==> src/rtl/clct_pretrig_hold_if.sv <==
// Bus between the best-1-of-32 sorter/config side (master) and the pre-trigger hold stage (slave).
interface clct_pretrig_hold_if #(
  parameter int MXPATB = 7,
  parameter int MXKEYB = 5,
  parameter int MXPATC = 4,
  parameter int MXCNTB = 16
);
  logic [MXPATB-1:0] best_pat;
  logic [MXKEYB-1:0] best_key;
  logic [MXPATC-1:0] best_carry;
  logic [2:0]        hit_thresh;
  logic [3:0]        pid_thresh;
  logic [3:0]        drift_delay;
  logic [3:0]        dead_time;
  logic              cnt_clear;

  logic              pretrig;
  logic              busy;
  logic              clct_vld;
  logic [MXPATB-1:0] clct_pat;
  logic [MXKEYB-1:0] clct_key;
  logic [MXPATC-1:0] clct_carry;
  logic [MXCNTB-1:0] pretrig_cnt;

  modport master (
    output best_pat, best_key, best_carry, hit_thresh, pid_thresh,
           drift_delay, dead_time, cnt_clear,
    input  pretrig, busy, clct_vld, clct_pat, clct_key, clct_carry, pretrig_cnt
  );

  modport slave (
    input  best_pat, best_key, best_carry, hit_thresh, pid_thresh,
           drift_delay, dead_time, cnt_clear,
    output pretrig, busy, clct_vld, clct_pat, clct_key, clct_carry, pretrig_cnt
  );
endinterface

==> src/rtl/clct_pretrig_hold.sv <==
// CLCT pre-trigger: qualifies the sorter's best pattern, holds it through a drift window
// (upgrading on a strictly better same-key pattern), emits once, then enforces dead time.
module clct_pretrig_hold #(
  parameter int MXPATB = 7,
  parameter int MXKEYB = 5,
  parameter int MXPATC = 4,
  parameter int MXCNTB = 16
) (
  input  logic               clock,
  input  logic               reset_n,
  clct_pretrig_hold_if.slave bus
);

  typedef enum logic [1:0] {IDLE = 2'd0, DRIFT = 2'd1, DEAD = 2'd2} state_t;

  state_t            state_q,       state_d;
  logic [3:0]        cnt_q,         cnt_d;
  logic [MXPATB-1:0] hold_pat_q,    hold_pat_d;
  logic [MXKEYB-1:0] hold_key_q,    hold_key_d;
  logic [MXPATC-1:0] hold_carry_q,  hold_carry_d;
  logic              pretrig_q,     pretrig_d;
  logic              busy_q,        busy_d;
  logic              clct_vld_q,    clct_vld_d;
  logic [MXPATB-1:0] clct_pat_q,    clct_pat_d;
  logic [MXKEYB-1:0] clct_key_q,    clct_key_d;
  logic [MXPATC-1:0] clct_carry_q,  clct_carry_d;
  logic [MXCNTB-1:0] pretrig_cnt_q, pretrig_cnt_d;

  logic qualify;
  logic upgrade;

  always_comb begin
    qualify = (bus.best_pat[MXPATB-1:4] >= bus.hit_thresh) &&
              (bus.best_pat[3:0] >= bus.pid_thresh);
    // Bend bit (bit 0) does not make a pattern better.
    upgrade = (bus.best_key == hold_key_q) &&
              (bus.best_pat[MXPATB-1:1] > hold_pat_q[MXPATB-1:1]);
  end

  always_comb begin
    // NOTE: every output of this block gets a default first, so no path through the case infers a latch.
    state_d      = state_q;
    cnt_d        = cnt_q;
    hold_pat_d   = hold_pat_q;
    hold_key_d   = hold_key_q;
    hold_carry_d = hold_carry_q;
    pretrig_d    = 1'b0;
    busy_d       = 1'b0;
    clct_vld_d   = 1'b0;
    clct_pat_d   = clct_pat_q;
    clct_key_d   = clct_key_q;
    clct_carry_d = clct_carry_q;

    unique case (state_q)
      IDLE: begin
        if (qualify) begin
          hold_pat_d   = bus.best_pat;
          hold_key_d   = bus.best_key;
          hold_carry_d = bus.best_carry;
          cnt_d        = bus.drift_delay;
          state_d      = DRIFT;
          pretrig_d    = 1'b1;
          busy_d       = 1'b1;
        end
      end
      DRIFT: begin
        if (upgrade) begin
          hold_pat_d   = bus.best_pat;
          hold_key_d   = bus.best_key;
          hold_carry_d = bus.best_carry;
        end
        if (cnt_q != 4'd0) begin
          cnt_d  = cnt_q - 4'd1;
          busy_d = 1'b1;
        end else begin
          // Emit includes an upgrade taken on this final drift cycle.
          clct_vld_d   = 1'b1;
          clct_pat_d   = hold_pat_d;
          clct_key_d   = hold_key_d;
          clct_carry_d = hold_carry_d;
          if (bus.dead_time != 4'd0) begin
            cnt_d   = bus.dead_time;
            state_d = DEAD;
            busy_d  = 1'b1;
          end else begin
            state_d = IDLE;
          end
        end
      end
      DEAD: begin
        cnt_d = cnt_q - 4'd1;
        if (cnt_q <= 4'd1) state_d = IDLE;
        else               busy_d  = 1'b1;
      end
      default: state_d = IDLE;
    endcase
  end

  always_comb begin
    pretrig_cnt_d = pretrig_cnt_q;
    if (bus.cnt_clear)
      pretrig_cnt_d = '0;
    else if (pretrig_q && (pretrig_cnt_q != {MXCNTB{1'b1}}))
      pretrig_cnt_d = pretrig_cnt_q + MXCNTB'(1);
  end

  // NOTE: every register, held pattern included, is cleared by reset so an aborted window leaves no trace.
  always_ff @(posedge clock or negedge reset_n) begin
    if (!reset_n) begin
      state_q       <= IDLE;
      cnt_q         <= '0;
      hold_pat_q    <= '0;
      hold_key_q    <= '0;
      hold_carry_q  <= '0;
      pretrig_q     <= 1'b0;
      busy_q        <= 1'b0;
      clct_vld_q    <= 1'b0;
      clct_pat_q    <= '0;
      clct_key_q    <= '0;
      clct_carry_q  <= '0;
      pretrig_cnt_q <= '0;
    end else begin
      // NOTE: non-blocking assignments so every flop samples pre-edge values.
      state_q       <= state_d;
      cnt_q         <= cnt_d;
      hold_pat_q    <= hold_pat_d;
      hold_key_q    <= hold_key_d;
      hold_carry_q  <= hold_carry_d;
      pretrig_q     <= pretrig_d;
      busy_q        <= busy_d;
      clct_vld_q    <= clct_vld_d;
      clct_pat_q    <= clct_pat_d;
      clct_key_q    <= clct_key_d;
      clct_carry_q  <= clct_carry_d;
      pretrig_cnt_q <= pretrig_cnt_d;
    end
  end

  assign bus.pretrig     = pretrig_q;
  assign bus.busy        = busy_q;
  assign bus.clct_vld    = clct_vld_q;
  assign bus.clct_pat    = clct_pat_q;
  assign bus.clct_key    = clct_key_q;
  assign bus.clct_carry  = clct_carry_q;
  assign bus.pretrig_cnt = pretrig_cnt_q;

endmodule

==> src/flat_wrapper.sv <==
// flat-port wrapper written by rule: the top's interface ports become plain ports
module clct_pretrig_hold_flat 
#(
  parameter int MXPATB = 7,
  parameter int MXKEYB = 5,
  parameter int MXPATC = 4,
  parameter int MXCNTB = 16
)
  (clock, reset_n, bus_best_pat, bus_best_key, bus_best_carry, bus_hit_thresh, bus_pid_thresh, bus_drift_delay, bus_dead_time, bus_cnt_clear, bus_pretrig, bus_busy, bus_clct_vld, bus_clct_pat, bus_clct_key, bus_clct_carry, bus_pretrig_cnt);
  clct_pretrig_hold_if #(.MXPATB(MXPATB), .MXKEYB(MXKEYB), .MXPATC(MXPATC), .MXCNTB(MXCNTB)) bus_i ();
  input  logic clock;
  input  logic reset_n;
  input wire logic [$bits(bus_i.best_pat)-1:0] bus_best_pat;
  input wire logic [$bits(bus_i.best_key)-1:0] bus_best_key;
  input wire logic [$bits(bus_i.best_carry)-1:0] bus_best_carry;
  input wire logic [$bits(bus_i.hit_thresh)-1:0] bus_hit_thresh;
  input wire logic [$bits(bus_i.pid_thresh)-1:0] bus_pid_thresh;
  input wire logic [$bits(bus_i.drift_delay)-1:0] bus_drift_delay;
  input wire logic [$bits(bus_i.dead_time)-1:0] bus_dead_time;
  input wire logic [$bits(bus_i.cnt_clear)-1:0] bus_cnt_clear;
  output wire logic [$bits(bus_i.pretrig)-1:0] bus_pretrig;
  output wire logic [$bits(bus_i.busy)-1:0] bus_busy;
  output wire logic [$bits(bus_i.clct_vld)-1:0] bus_clct_vld;
  output wire logic [$bits(bus_i.clct_pat)-1:0] bus_clct_pat;
  output wire logic [$bits(bus_i.clct_key)-1:0] bus_clct_key;
  output wire logic [$bits(bus_i.clct_carry)-1:0] bus_clct_carry;
  output wire logic [$bits(bus_i.pretrig_cnt)-1:0] bus_pretrig_cnt;
  assign bus_i.best_pat = bus_best_pat;
  assign bus_i.best_key = bus_best_key;
  assign bus_i.best_carry = bus_best_carry;
  assign bus_i.hit_thresh = bus_hit_thresh;
  assign bus_i.pid_thresh = bus_pid_thresh;
  assign bus_i.drift_delay = bus_drift_delay;
  assign bus_i.dead_time = bus_dead_time;
  assign bus_i.cnt_clear = bus_cnt_clear;
  assign bus_pretrig = bus_i.pretrig;
  assign bus_busy = bus_i.busy;
  assign bus_clct_vld = bus_i.clct_vld;
  assign bus_clct_pat = bus_i.clct_pat;
  assign bus_clct_key = bus_i.clct_key;
  assign bus_clct_carry = bus_i.clct_carry;
  assign bus_pretrig_cnt = bus_i.pretrig_cnt;
  clct_pretrig_hold #(.MXPATB(MXPATB), .MXKEYB(MXKEYB), .MXPATC(MXPATC), .MXCNTB(MXCNTB)) u_core (.clock(clock), .reset_n(reset_n), .bus(bus_i));
endmodule
==> config.mk <==
export PLATFORM = asap7
export DESIGN_NAME = clct_pretrig_hold_flat
export DESIGN_NICKNAME = d
export VERILOG_FILES = /design/src/rtl/clct_pretrig_hold_if.sv /design/src/rtl/clct_pretrig_hold.sv /design/src/flat_wrapper.sv
export SDC_FILE = /design/constraint.sdc
export NUM_CORES = 1
export LEC_CHECK = 0
export BUFFER_PORTS_ARGS = -buffer_cell BUFx2_ASAP7_75t_R
export CAP_MARGIN = 20
export CORE_UTILIZATION = 35
export CORNER = BC
export DETAILED_ROUTE_END_ITERATION = 12
export PLACE_DENSITY_LB_ADDON = 0.3
export SYNTH_ARGS = -nofsm -noshare
export SYNTH_HDL_FRONTEND = slang
export SYNTH_SLANG_ARGS = --single-unit
==> constraint.sdc <==
# times in ps, capacitances in fF
create_clock -name clock -period 280 [get_ports clock]
set_input_delay 14 -clock clock [delete_from_list [all_inputs] [get_ports clock]]
set_output_delay 14 -clock clock [all_outputs]
set_load 5 [all_outputs]
==> impl_metrics.yaml, run 1 <==
routing:
  drt-initial-drc-count: 56
  wl_per_cell_um: 1.66
  vias: 3794
  dr.pass1.iters: 4
  ant_nets: 0
  drc: 0
  wl_um: 998
  viasPerCell: 6.31
critical_path:
  critical_path.max_fanout: 11
  r2r-start: "u_core.bus.pretrig_cnt[0]"
  rrSetupSlack_ps: 43
  cp-end-kind: "flip-flop"
  endpoint: "u_core.bus.pretrig_cnt[6]"
  worst_setup_path_start_kind: "flip-flop"
  worstSetupPathType: "flip-flop to flip-flop"
  cp.arrival_ps: 268
  r2r_cells: 7
  worst_ep_required_time_ps: 312
  critPathLaunch: "u_core.bus.pretrig_cnt[0]"
  regToRegEndpoint: "u_core.bus.pretrig_cnt[6]"
synth:
  yosys_most_used_dff: "DFFASRHQNx1"
  synth_top_area_share_pct: 43.7
  syn-cell-area_um2: 49.4
  netlist_instances: 353
  synthArstFlopShare_pct: 100
  synth_area_per_cell_um2: 0.140
  synth.distinct_cells: 36
  yosysSeqAreaShare_pct: 43.7
  synth_area_leader_cell: "DFFASRHQNx1"
  ys_ff_latch: 57
  yosys-top-cells-area: "DFFASRHQNx1, OA211x2, INVx1"
  yosys_warnings: 1
sta:
  finalMaxSlewViolations: 0
  rsz0062_at_grt: "false"
  finalSetupTns_ps: 0
  maxSlewHeadroom_pct: 39.2
  hold_violations: 0
  setup_viol_count_final: 0
  fin_skew_ps: 2.65
  clock.fmax_ghz: 4.23
  period_share_pct: 84.5
  worst_slew_pin_slew_ps: 195
  layout_min_cycle_time_ps: 237
global_route:
  grt_pass1_vias: 3663
  grtUsageTotal_pct: 6.57
  grt_max_degree: 58
  overflow: 0
  grt_pass1_wl_um: 1650
place:
  place_area_um2: 58.5
  place_inst: 553
  dp_hpwl_um: 736
  place.port_buffers: 68
  place.gp.congestion: 0.518
floorplanning:
  rows: 43
  io_pins: 69
  die_y_um: 13.9
  initial_core_util_pct: 36.0
  coreArea_um2: 137
  fp.dieArea_um2: 193
  dieWidth_um: 13.9
clock_tree:
  root_buffer: "BUFx4"
  cts_tree: "done"
  postCtsSetupBuffers: 0
  clockBufferDepth: 2
  cts_max_level: 3
  clk_pin_slew_worst_paths_ps: 14
  cts_inserted_buffers: 9
  clk_latency_ps: 45
  cts-resized-gates: 0
  clock_sinks: 57
pwr:
  cellLeakagePower_uw: 0.0304
  total_power_uw: 1520
  powerDensity_nw_per_um2: 24100
  ir_drop_mv: 5.63
layout:
  diodes: 0
  layout.cells.non_filler: 601
  drive_above_1_share_pct: 39.6
  fin_area_um2: 63.1
  area_delta_synth_final_pct: 27.7
  final_nets: 545
  finish.utilization_pct: 45.9
min_path:
  holdCritPathClass: "primary input to flip-flop"
run_status:
  outcome: "complete, no violations"
job:
  drv_cap: 0
[worst min-delay path by stage]
stage                    start                         end  slack [ps]  depth (start not counted)
3_5_place_dp     bus_cnt_clear  u_core.bus.pretrig_cnt[15]          24                          2
6_report       bus_best_pat[3]        u_core.hold_pat_q[3]           2                          4
2_1_floorplan          reset_n             u_core.bus.busy          -3                          0
5_1_grt        bus_best_pat[3]        u_core.hold_pat_q[3]         0.9                          4
4_1_cts        bus_best_pat[3]        u_core.hold_pat_q[3]         0.7                          4
3_3_place_gp     bus_cnt_clear  u_core.bus.pretrig_cnt[15]          24                          2
[power by group]
group          internal, uW  switching [uW]  leakage (uW)
logic                   327             364        0.0221
registers               435            94.1       0.00655
clock network           196             108       0.00183
[logic make-up after synthesis]
group	share of synthesized area, %
and+or+nand+nor	21.0
adders and majority gates	0.266
buffers and inverters	8.00
AOI/OAI and AO/OA	25.2
other	0.0885
DFF	43.7
xor gates and xnor gates	1.65
[final cells by class]
type / count / area (um^2)
fillers: 708 / 74.2
repair buffers: 106 / 7.80
flip-flops and latches: 57 / 21.6
clock buffers: 15 / 2.14
well taps: 86 / 2.51
multi-input cells: 218 / 23.8
tie cells: 57 / 2.49
inverters: 62 / 2.74
[synth_stat cells, types with 3 or more instances]
cell and number:
INVx1 60, DFFASRHQNx1 57, NAND2x1 30, OA211x2 28, OR3x1 24, AND3x1 17, AND2x2 14, AOI21x1 14
OA21x2 14, BUFx2 11, OAI21x1 9, AO21x1 8, OR2x2 8, AOI221x1 7, AO221x1 5, NOR2x1 5
AND4x1 4, AOI211x1 4, AO22x1 3, BUFx3 3, OA22x2 3, OR4x1 3, OR4x2 3
[registers in the layout, indices dropped and copies added, names as in the netlist]
name	flops
u_core.bus.busy	1
u_core.bus.clct_carry	4
u_core.bus.clct_key	5
u_core.bus.clct_pat	7
u_core.bus.clct_vld	1
u_core.bus.pretrig	1
u_core.bus.pretrig_cnt	16
u_core.cnt_q	4
u_core.hold_carry_q	4
u_core.hold_key_q	5
u_core.hold_pat_q	7
u_core.state_q	2
[metrics by stage]
step | hold WS (ps) | worst slack [ps]
after floorplan | -2.90 | 57.3
after global placement | 23.5 | 49.6
final | 1.74 | 43.4
after global routing | 0.861 | 36.6
after detailed placement | 24.2 | 45.8
after CTS | 0.710 | 44.1
[layer usage]
layer	wire (um)	vias up	GRT usage (%)
M1	-	1472	-
M2	391	2089	14.3
M3	476	192	12.8
M4	90	41	2.50
M5	40	0	2.74
M6	0	0	0
M7	0	-	0
[critical path, cell delays in order (launching register included)]
cell and delay (ps):
DFFASRHQNx1 56, OR4x2 43, OR5x1 40, OAI21x1 16
BUFx3 23, OR2x2 22, OAI21x1 9, AOI21x1 12
[timing repair]
action	4_1_cts	5_1_grt
hold endpoints to repair	22	0
setup endpoints to repair	0	0
hold buffers	33	0
[layout by cell type (no fill, tap or decap), types with 3 or more instances in the layout]
cell / n
BUFx2: 101
AOI21x1: 14
AND3x1: 17
OR3x1: 24
NOR2x1: 5
NAND2x1: 30
AND2x2: 14
OA22x2: 3
AOI221x1: 7
AO22x1: 3
OAI21x1: 9
OR2x2: 8
AO221x1: 5
TIEHIx1: 57
BUFx4: 9
OA21x2: 14
OA211x2: 28
OR4x2: 3
AND4x1: 4
AO21x1: 8
INVx1: 60
DFFASRHQNx1: 57
AOI211x1: 4
BUFx3: 5
BUFx12: 3
BUFx8: 3
OR4x1: 3
No activity file was read; power rests on OpenSTA's default activity.
==> run 2: changes to the inputs <==
==> constraint.sdc (replaced) <==
# times in ps, capacitances in fF
create_clock -name clock -period 196 [get_ports clock]
set_input_delay 9.8 -clock clock [delete_from_list [all_inputs] [get_ports clock]]
set_output_delay 9.8 -clock clock [all_outputs]
set_load 5 [all_outputs]
==> impl_metrics.yaml, run 2 (synthesis results as in run 1) <==
layout:
  fillers: 754
  largest_reg_flops: 16
  finish.utilization_pct: 49.7
  drive_above_1_share_pct: 46.3
  layout_commonest_cell: "BUFx2"
  diodes: 0
  area_delta_synth_final_pct: 38.1
  layout_common_cells: "BUFx2, INVx1, DFFASRHQNx1, TIEHIx1, BUFx3"
  final_nets: 604
critical_path:
  worst_ep_required_time_ps: 227
  critical_path.top_delay_family: "compound AO/OA/AOI/OAI gates"
  slowest_delay_ps: 45
  cp-end-kind: "flip-flop"
  worstSetupPathType: "flip-flop to flip-flop"
  cp.arrival_ps: 234
  slowest_stage: "DFFASRHQNx1"
  worst_setup_path_start_kind: "flip-flop"
  crit_chain: "OA211x2 > OA22x2 > MAJx2 > OAI21x1 > BUFx6f > OAI21x1 > BUFx6f > AOI21x1"
  critical_path.max_fanout: 11
  worst-path-buf-inv: 2
floorplanning:
  io_pins: 69
  fp.dieArea_um2: 193
  coreArea_um2: 137
  die_y_um: 13.9
  initial_core_util_pct: 36.0
  dieWidth_um: 13.9
  rows: 43
routing:
  drc: 0
  vias: 4080
  wl_per_cell_um: 1.59
  wl_um: 1050
  drt-initial-drc-count: 83
  ant_nets: 0
  dr.pass1.iters: 3
  viasPerCell: 6.20
min_path:
  holdCritPathClass: "primary input to flip-flop"
clock_tree:
  root_buffer: "BUFx4"
  clk_pin_slew_worst_paths_ps: 14
  cts_inserted_buffers: 9
  clockBufferDepth: 2
  cts_tree: "done"
  clk_latency_ps: 44
  cts_max_level: 3
  clock_sinks: 57
sta:
  fin_skew_ps: 2.27
  hold_violations: 0
  layout_min_cycle_time_ps: 203
  setup_ws_ps: -6.79
  rsz0062_at_grt: "true"
  finalMaxSlewViolations: 0
  period_share_pct: 103
  finalSetupTns_ps: -100
  clock.fmax_ghz: 4.93
  setup_viol_count_final: 26
  worst_slew_pin_slew_ps: 73.7
  maxSlewHeadroom_pct: 77.0
global_route:
  grt_pass1_wl_um: 1750
  grt_pass1_vias: 3891
  grtUsageTotal_pct: 6.97
  grt_max_degree: 40
  overflow: 0
place:
  place.port_buffers: 68
  place.gp.congestion: 0.517
  dp_hpwl_um: 803
pwr:
  powerDensity_nw_per_um2: 32900
  ir_drop_mv: 8.10
  cellLeakagePower_uw: 0.0371
job:
  drv_cap: 0
run_status:
  violations: "setup timing"
  outcome: "complete, but fails checks"
run 2: what timing repair did:
| item | CTS | global route |
|---|---|---|
| resized for setup | 1 | 2 |
| hold endpoints to repair | 41 | 2 |
| gates cloned | 0 | 0 |
| setup buffers | 3 | 5 |
| hold buffers | 36 | 1 |
| endpoints found under the setup margin | 28 | 33 |
| pin swaps | 5 | 6 |
run 2: per-stage QoR:
stage	setup WS [ps]	area [um^2]	hold WS, ps	std cells	total power (uW)
5_1_grt	-13.2	68.2	0.229	658	2330
2_1_floorplan	-21.0	52.2	-7.10	409	1580
3_3_place_gp	-1.71	63.2	19.6	600	1870
6_report	-6.79	68.2	1.93	658	2240
3_5_place_dp	-4.10	63.2	20.0	600	1880
4_1_cts	-5.56	67.7	0.343	652	2240
run 2: final timing paths:
path / start / end / slack, ps / cells past startpoint
max: u_core.hold_pat_q[2] / u_core.hold_pat_q[4] / -7 / 8
min: bus_best_carry[2] / u_core.hold_carry_q[2] / 2 / 5
max reg2reg: u_core.hold_pat_q[2] / u_core.hold_pat_q[4] / -7 / 8
min reg2reg: u_core.bus.pretrig_cnt[15] / u_core.bus.pretrig_cnt[15] / 44 / 1
max in group asynchronous: reset_n / u_core.cnt_q[1] / 158 / 5
min in group asynchronous: reset_n / u_core.bus.clct_pat[3] / 10 / 5
run 2: final cells by class:
cell class,count,area [um^2],share of cell area [%]
clock buffers,13,1.47,2.16
inverters,62,2.76,4.04
multi-input cells,218,24.0,35.1
flip-flops and latches,57,21.6,31.7
well taps,86,2.51,3.68
tie cells,57,2.49,3.65
repair buffers,165,13.4,19.7
run 2: where the power goes:
| part | internal (uW) | switching [uW] | leakage, uW | total, uW |
|---|---|---|---|---|
| Sequential | 620 | 83.6 | 0.00655 | 704 |
| Combinational | 605 | 610 | 0.0294 | 1220 |
| Clock | 179 | 146 | 0.00115 | 325 |
| Total | 1400 | 840 | 0.0371 | 2240 |
run 2: layer usage:
metal / vias to the layer above / GRT usage [%] / wire length [um] / part of all wire (%)
M3: 207 / 14.2 / 517 / 49
M6: 0 / 0 / 0 / 0
M4: 52 / 2.17 / 82 / 7.8
M7: - / 0 / 0 / 0
M1: 1588 / - / - / -
M5: 0 / 2.74 / 40 / 3.8
M2: 2233 / 15.0 / 406 / 39
run 2: worst reg2reg max path, stage by stage (launching register included):
cell and delay, ps:
DFFASRHQNx1 45, OA211x2 25, OA22x2 20, MAJx2 22, OAI21x1 15, BUFx6f 19, OAI21x1 13, BUFx6f 19
AOI21x1 11
==> run 3: changes to the inputs <==
--- a/config.mk
+++ b/config.mk
@@ -7,7 +7,9 @@
 export LEC_CHECK = 0
 export BUFFER_PORTS_ARGS = -buffer_cell BUFx2_ASAP7_75t_R
 export CAP_MARGIN = 20
-export CORE_UTILIZATION = 35
+export CELL_PAD_IN_SITES_DETAIL_PLACEMENT = 1
+export CELL_PAD_IN_SITES_GLOBAL_PLACEMENT = 2
+export CORE_UTILIZATION = 34
 export CORNER = BC
 export DETAILED_ROUTE_END_ITERATION = 12
 export PLACE_DENSITY_LB_ADDON = 0.3
==> impl_metrics.yaml, run 3 (synthesis results as in run 1) <==
critical_path:
  cp-end-kind: "flip-flop"
  worst_setup_path_start_kind: "flip-flop"
  critical_path.top_delay_family: "simple AND/OR/NAND/NOR gates"
  r2r_cells: 6
  worst_ep_required_time_ps: 227
  slowest_delay_ps: 44
  cp.arrival_ps: 234
  crit_chain: "OR4x2 > OR5x1 > OAI21x1 > NOR3x1 > XNOR2x2 > AND2x2"
  rrSetupSlack_ps: -7
  r2r-start: "u_core.bus.pretrig_cnt[2]"
  worstSetupPathType: "flip-flop to flip-flop"
  regToRegEndpoint: "u_core.bus.pretrig_cnt[10]"
  worst-path-buf-inv: 0
  slowest_stage: "DFFASRHQNx1"
  critical_path.max_fanout: 3
routing:
  drc: 0
  wl_per_cell_um: 1.78
  vias: 4072
  wl_um: 1180
  drt-initial-drc-count: 61
  ant_nets: 0
  viasPerCell: 6.13
  dr.pass1.iters: 4
sta:
  maxSlewHeadroom_pct: 71.3
  worst_slew_pin_slew_ps: 91.9
  clock.fmax_ghz: 4.94
  hold_violations: 0
  holdWs_ps: 1.28
  setup_viol_count_final: 31
  finalMaxSlewViolations: 0
  rsz0062_at_grt: "true"
  setup_ws_ps: -6.63
  fin_skew_ps: 2.99
  period_share_pct: 103
  layout_min_cycle_time_ps: 203
place:
  dp_hpwl_um: 891
  place.gp.congestion: 0.530
  place.port_buffers: 68
  pre_cts_ws_ps: -6.34
layout:
  final_nets: 608
  layout_commonest_cell: "BUFx2"
  finish.utilization_pct: 48.2
  multiInputGateArea_um2: 24.0
  largest_reg_flops: 16
  layout_common_cells: "BUFx2, INVx1, DFFASRHQNx1, TIEHIx1, BUFx3"
  regArea_um2: 21.6
  area_delta_synth_final_pct: 38.9
  drive_above_1_share_pct: 46.5
  diodes: 0
  fillers: 1014
job:
  drv_cap: 0
global_route:
  overflow: 0
  grt_pass1_vias: 4059
  grtUsageTotal_pct: 7.61
  grt_max_degree: 26
  grt_pass1_wl_um: 1930
floorplanning:
  initial_core_util_pct: 34.7
  fp.dieArea_um2: 197
  die_y_um: 14.1
  coreArea_um2: 142
  io_pins: 69
  dieWidth_um: 14.1
  rows: 44
run_status:
  violations: "setup timing"
  outcome: "complete, but fails checks"
pwr:
  powerDensity_nw_per_um2: 33000
  cellLeakagePower_uw: 0.0372
  ir_drop_mv: 6.22
min_path:
  min_to: "u_core.hold_carry_q[2]"
  min_path_cells: 5
  holdCritPathClass: "primary input to flip-flop"
  hold_start: "bus_best_carry[2]"
clock_tree:
  clk_pin_slew_worst_paths_ps: 14
  clockBufferDepth: 2
  cts_max_level: 3
  cts_inserted_buffers: 9
  cts_tree: "done"
  clk_latency_ps: 45
  clock_sinks: 57
  root_buffer: "BUFx4"
[run 3: cell types whose count changed in the layout (fill, tap and decap cells not counted), sizes merged]
cell,before,now
BUF,178,182
[run 3: worst min-delay path, stage by stage]
cell and delay (ps):
BUFx2 10, BUFx2 12, BUFx2 12, INVx1 7
AOI21x1 8
[run 3: layout make-up]
class | count | share of cell area (%)
well taps | 88 | 3.74
inverters | 62 | 4.02
tie cells | 57 | 3.63
flip-flops and latches | 57 | 31.5
clock buffers | 13 | 2.15
repair buffers | 169 | 20.1
multi-input cells | 218 | 34.9
[run 3: report_power, final]
| part | internal (uW) | switching (uW) | total (uW) | leakage [uW] |
|---|---|---|---|---|
| Sequential | 620 | 84.0 | 704 | 0.00655 |
| Clock | 179 | 146 | 325 | 0.00115 |
| Combinational | 615 | 618 | 1230 | 0.0295 |
[run 3: worst max-delay path by stage]
| stage | end | cells past startpoint | slack, ps | start |
|---|---|---|---|---|
| 6_report | u_core.bus.pretrig_cnt[10] | 6 | -7 | u_core.bus.pretrig_cnt[2] |
| 5_1_grt | u_core.bus.pretrig_cnt[10] | 6 | -14 | u_core.bus.pretrig_cnt[2] |
| 4_1_cts | u_core.bus.pretrig_cnt[10] | 6 | -8 | u_core.bus.pretrig_cnt[2] |
| 3_5_place_dp | u_core.bus.clct_pat[2] | 7 | -6 | u_core.hold_key_q[0] |
| 3_3_place_gp | u_core.bus.pretrig_cnt[6] | 7 | -2 | u_core.bus.pretrig_cnt[0] |
| 2_1_floorplan | u_core.bus.pretrig_cnt[10] | 6 | -21 | u_core.bus.pretrig_cnt[0] |
[run 3: per-stage QoR]
step / setup TNS [ps] / area (um^2) / power (uW) / instances
6_report: -109 / 68.6 / 2260 / 664
5_1_grt: -298 / 68.6 / 2350 / 664
4_1_cts: -107 / 67.8 / 2240 / 655
3_5_place_dp: -97.9 / 63.4 / 1890 / 602
3_3_place_gp: -12.8 / 63.4 / 1880 / 602
2_1_floorplan: -294 / 52.2 / 1580 / 409
[run 3: metal layers]
metal / vias to the layer above / track usage [%] / wire length [um]
M6: 0 / 0 / 0
M1: 1596 / - / -
M2: 2262 / 16.9 / 480
M5: 2 / 2.66 / 43
M3: 169 / 15.2 / 573
M7: - / 0 / 0
M4: 43 / 2.47 / 84
[run 3: timing repair]
action | in CTS | in global routing
setup endpoints to repair | 34 | 40
pin swaps | 8 | 3
setup buffers | 3 | 8
hold endpoints to repair | 47 | 1
hold buffers | 37 | 1
resized for setup | 0 | 1
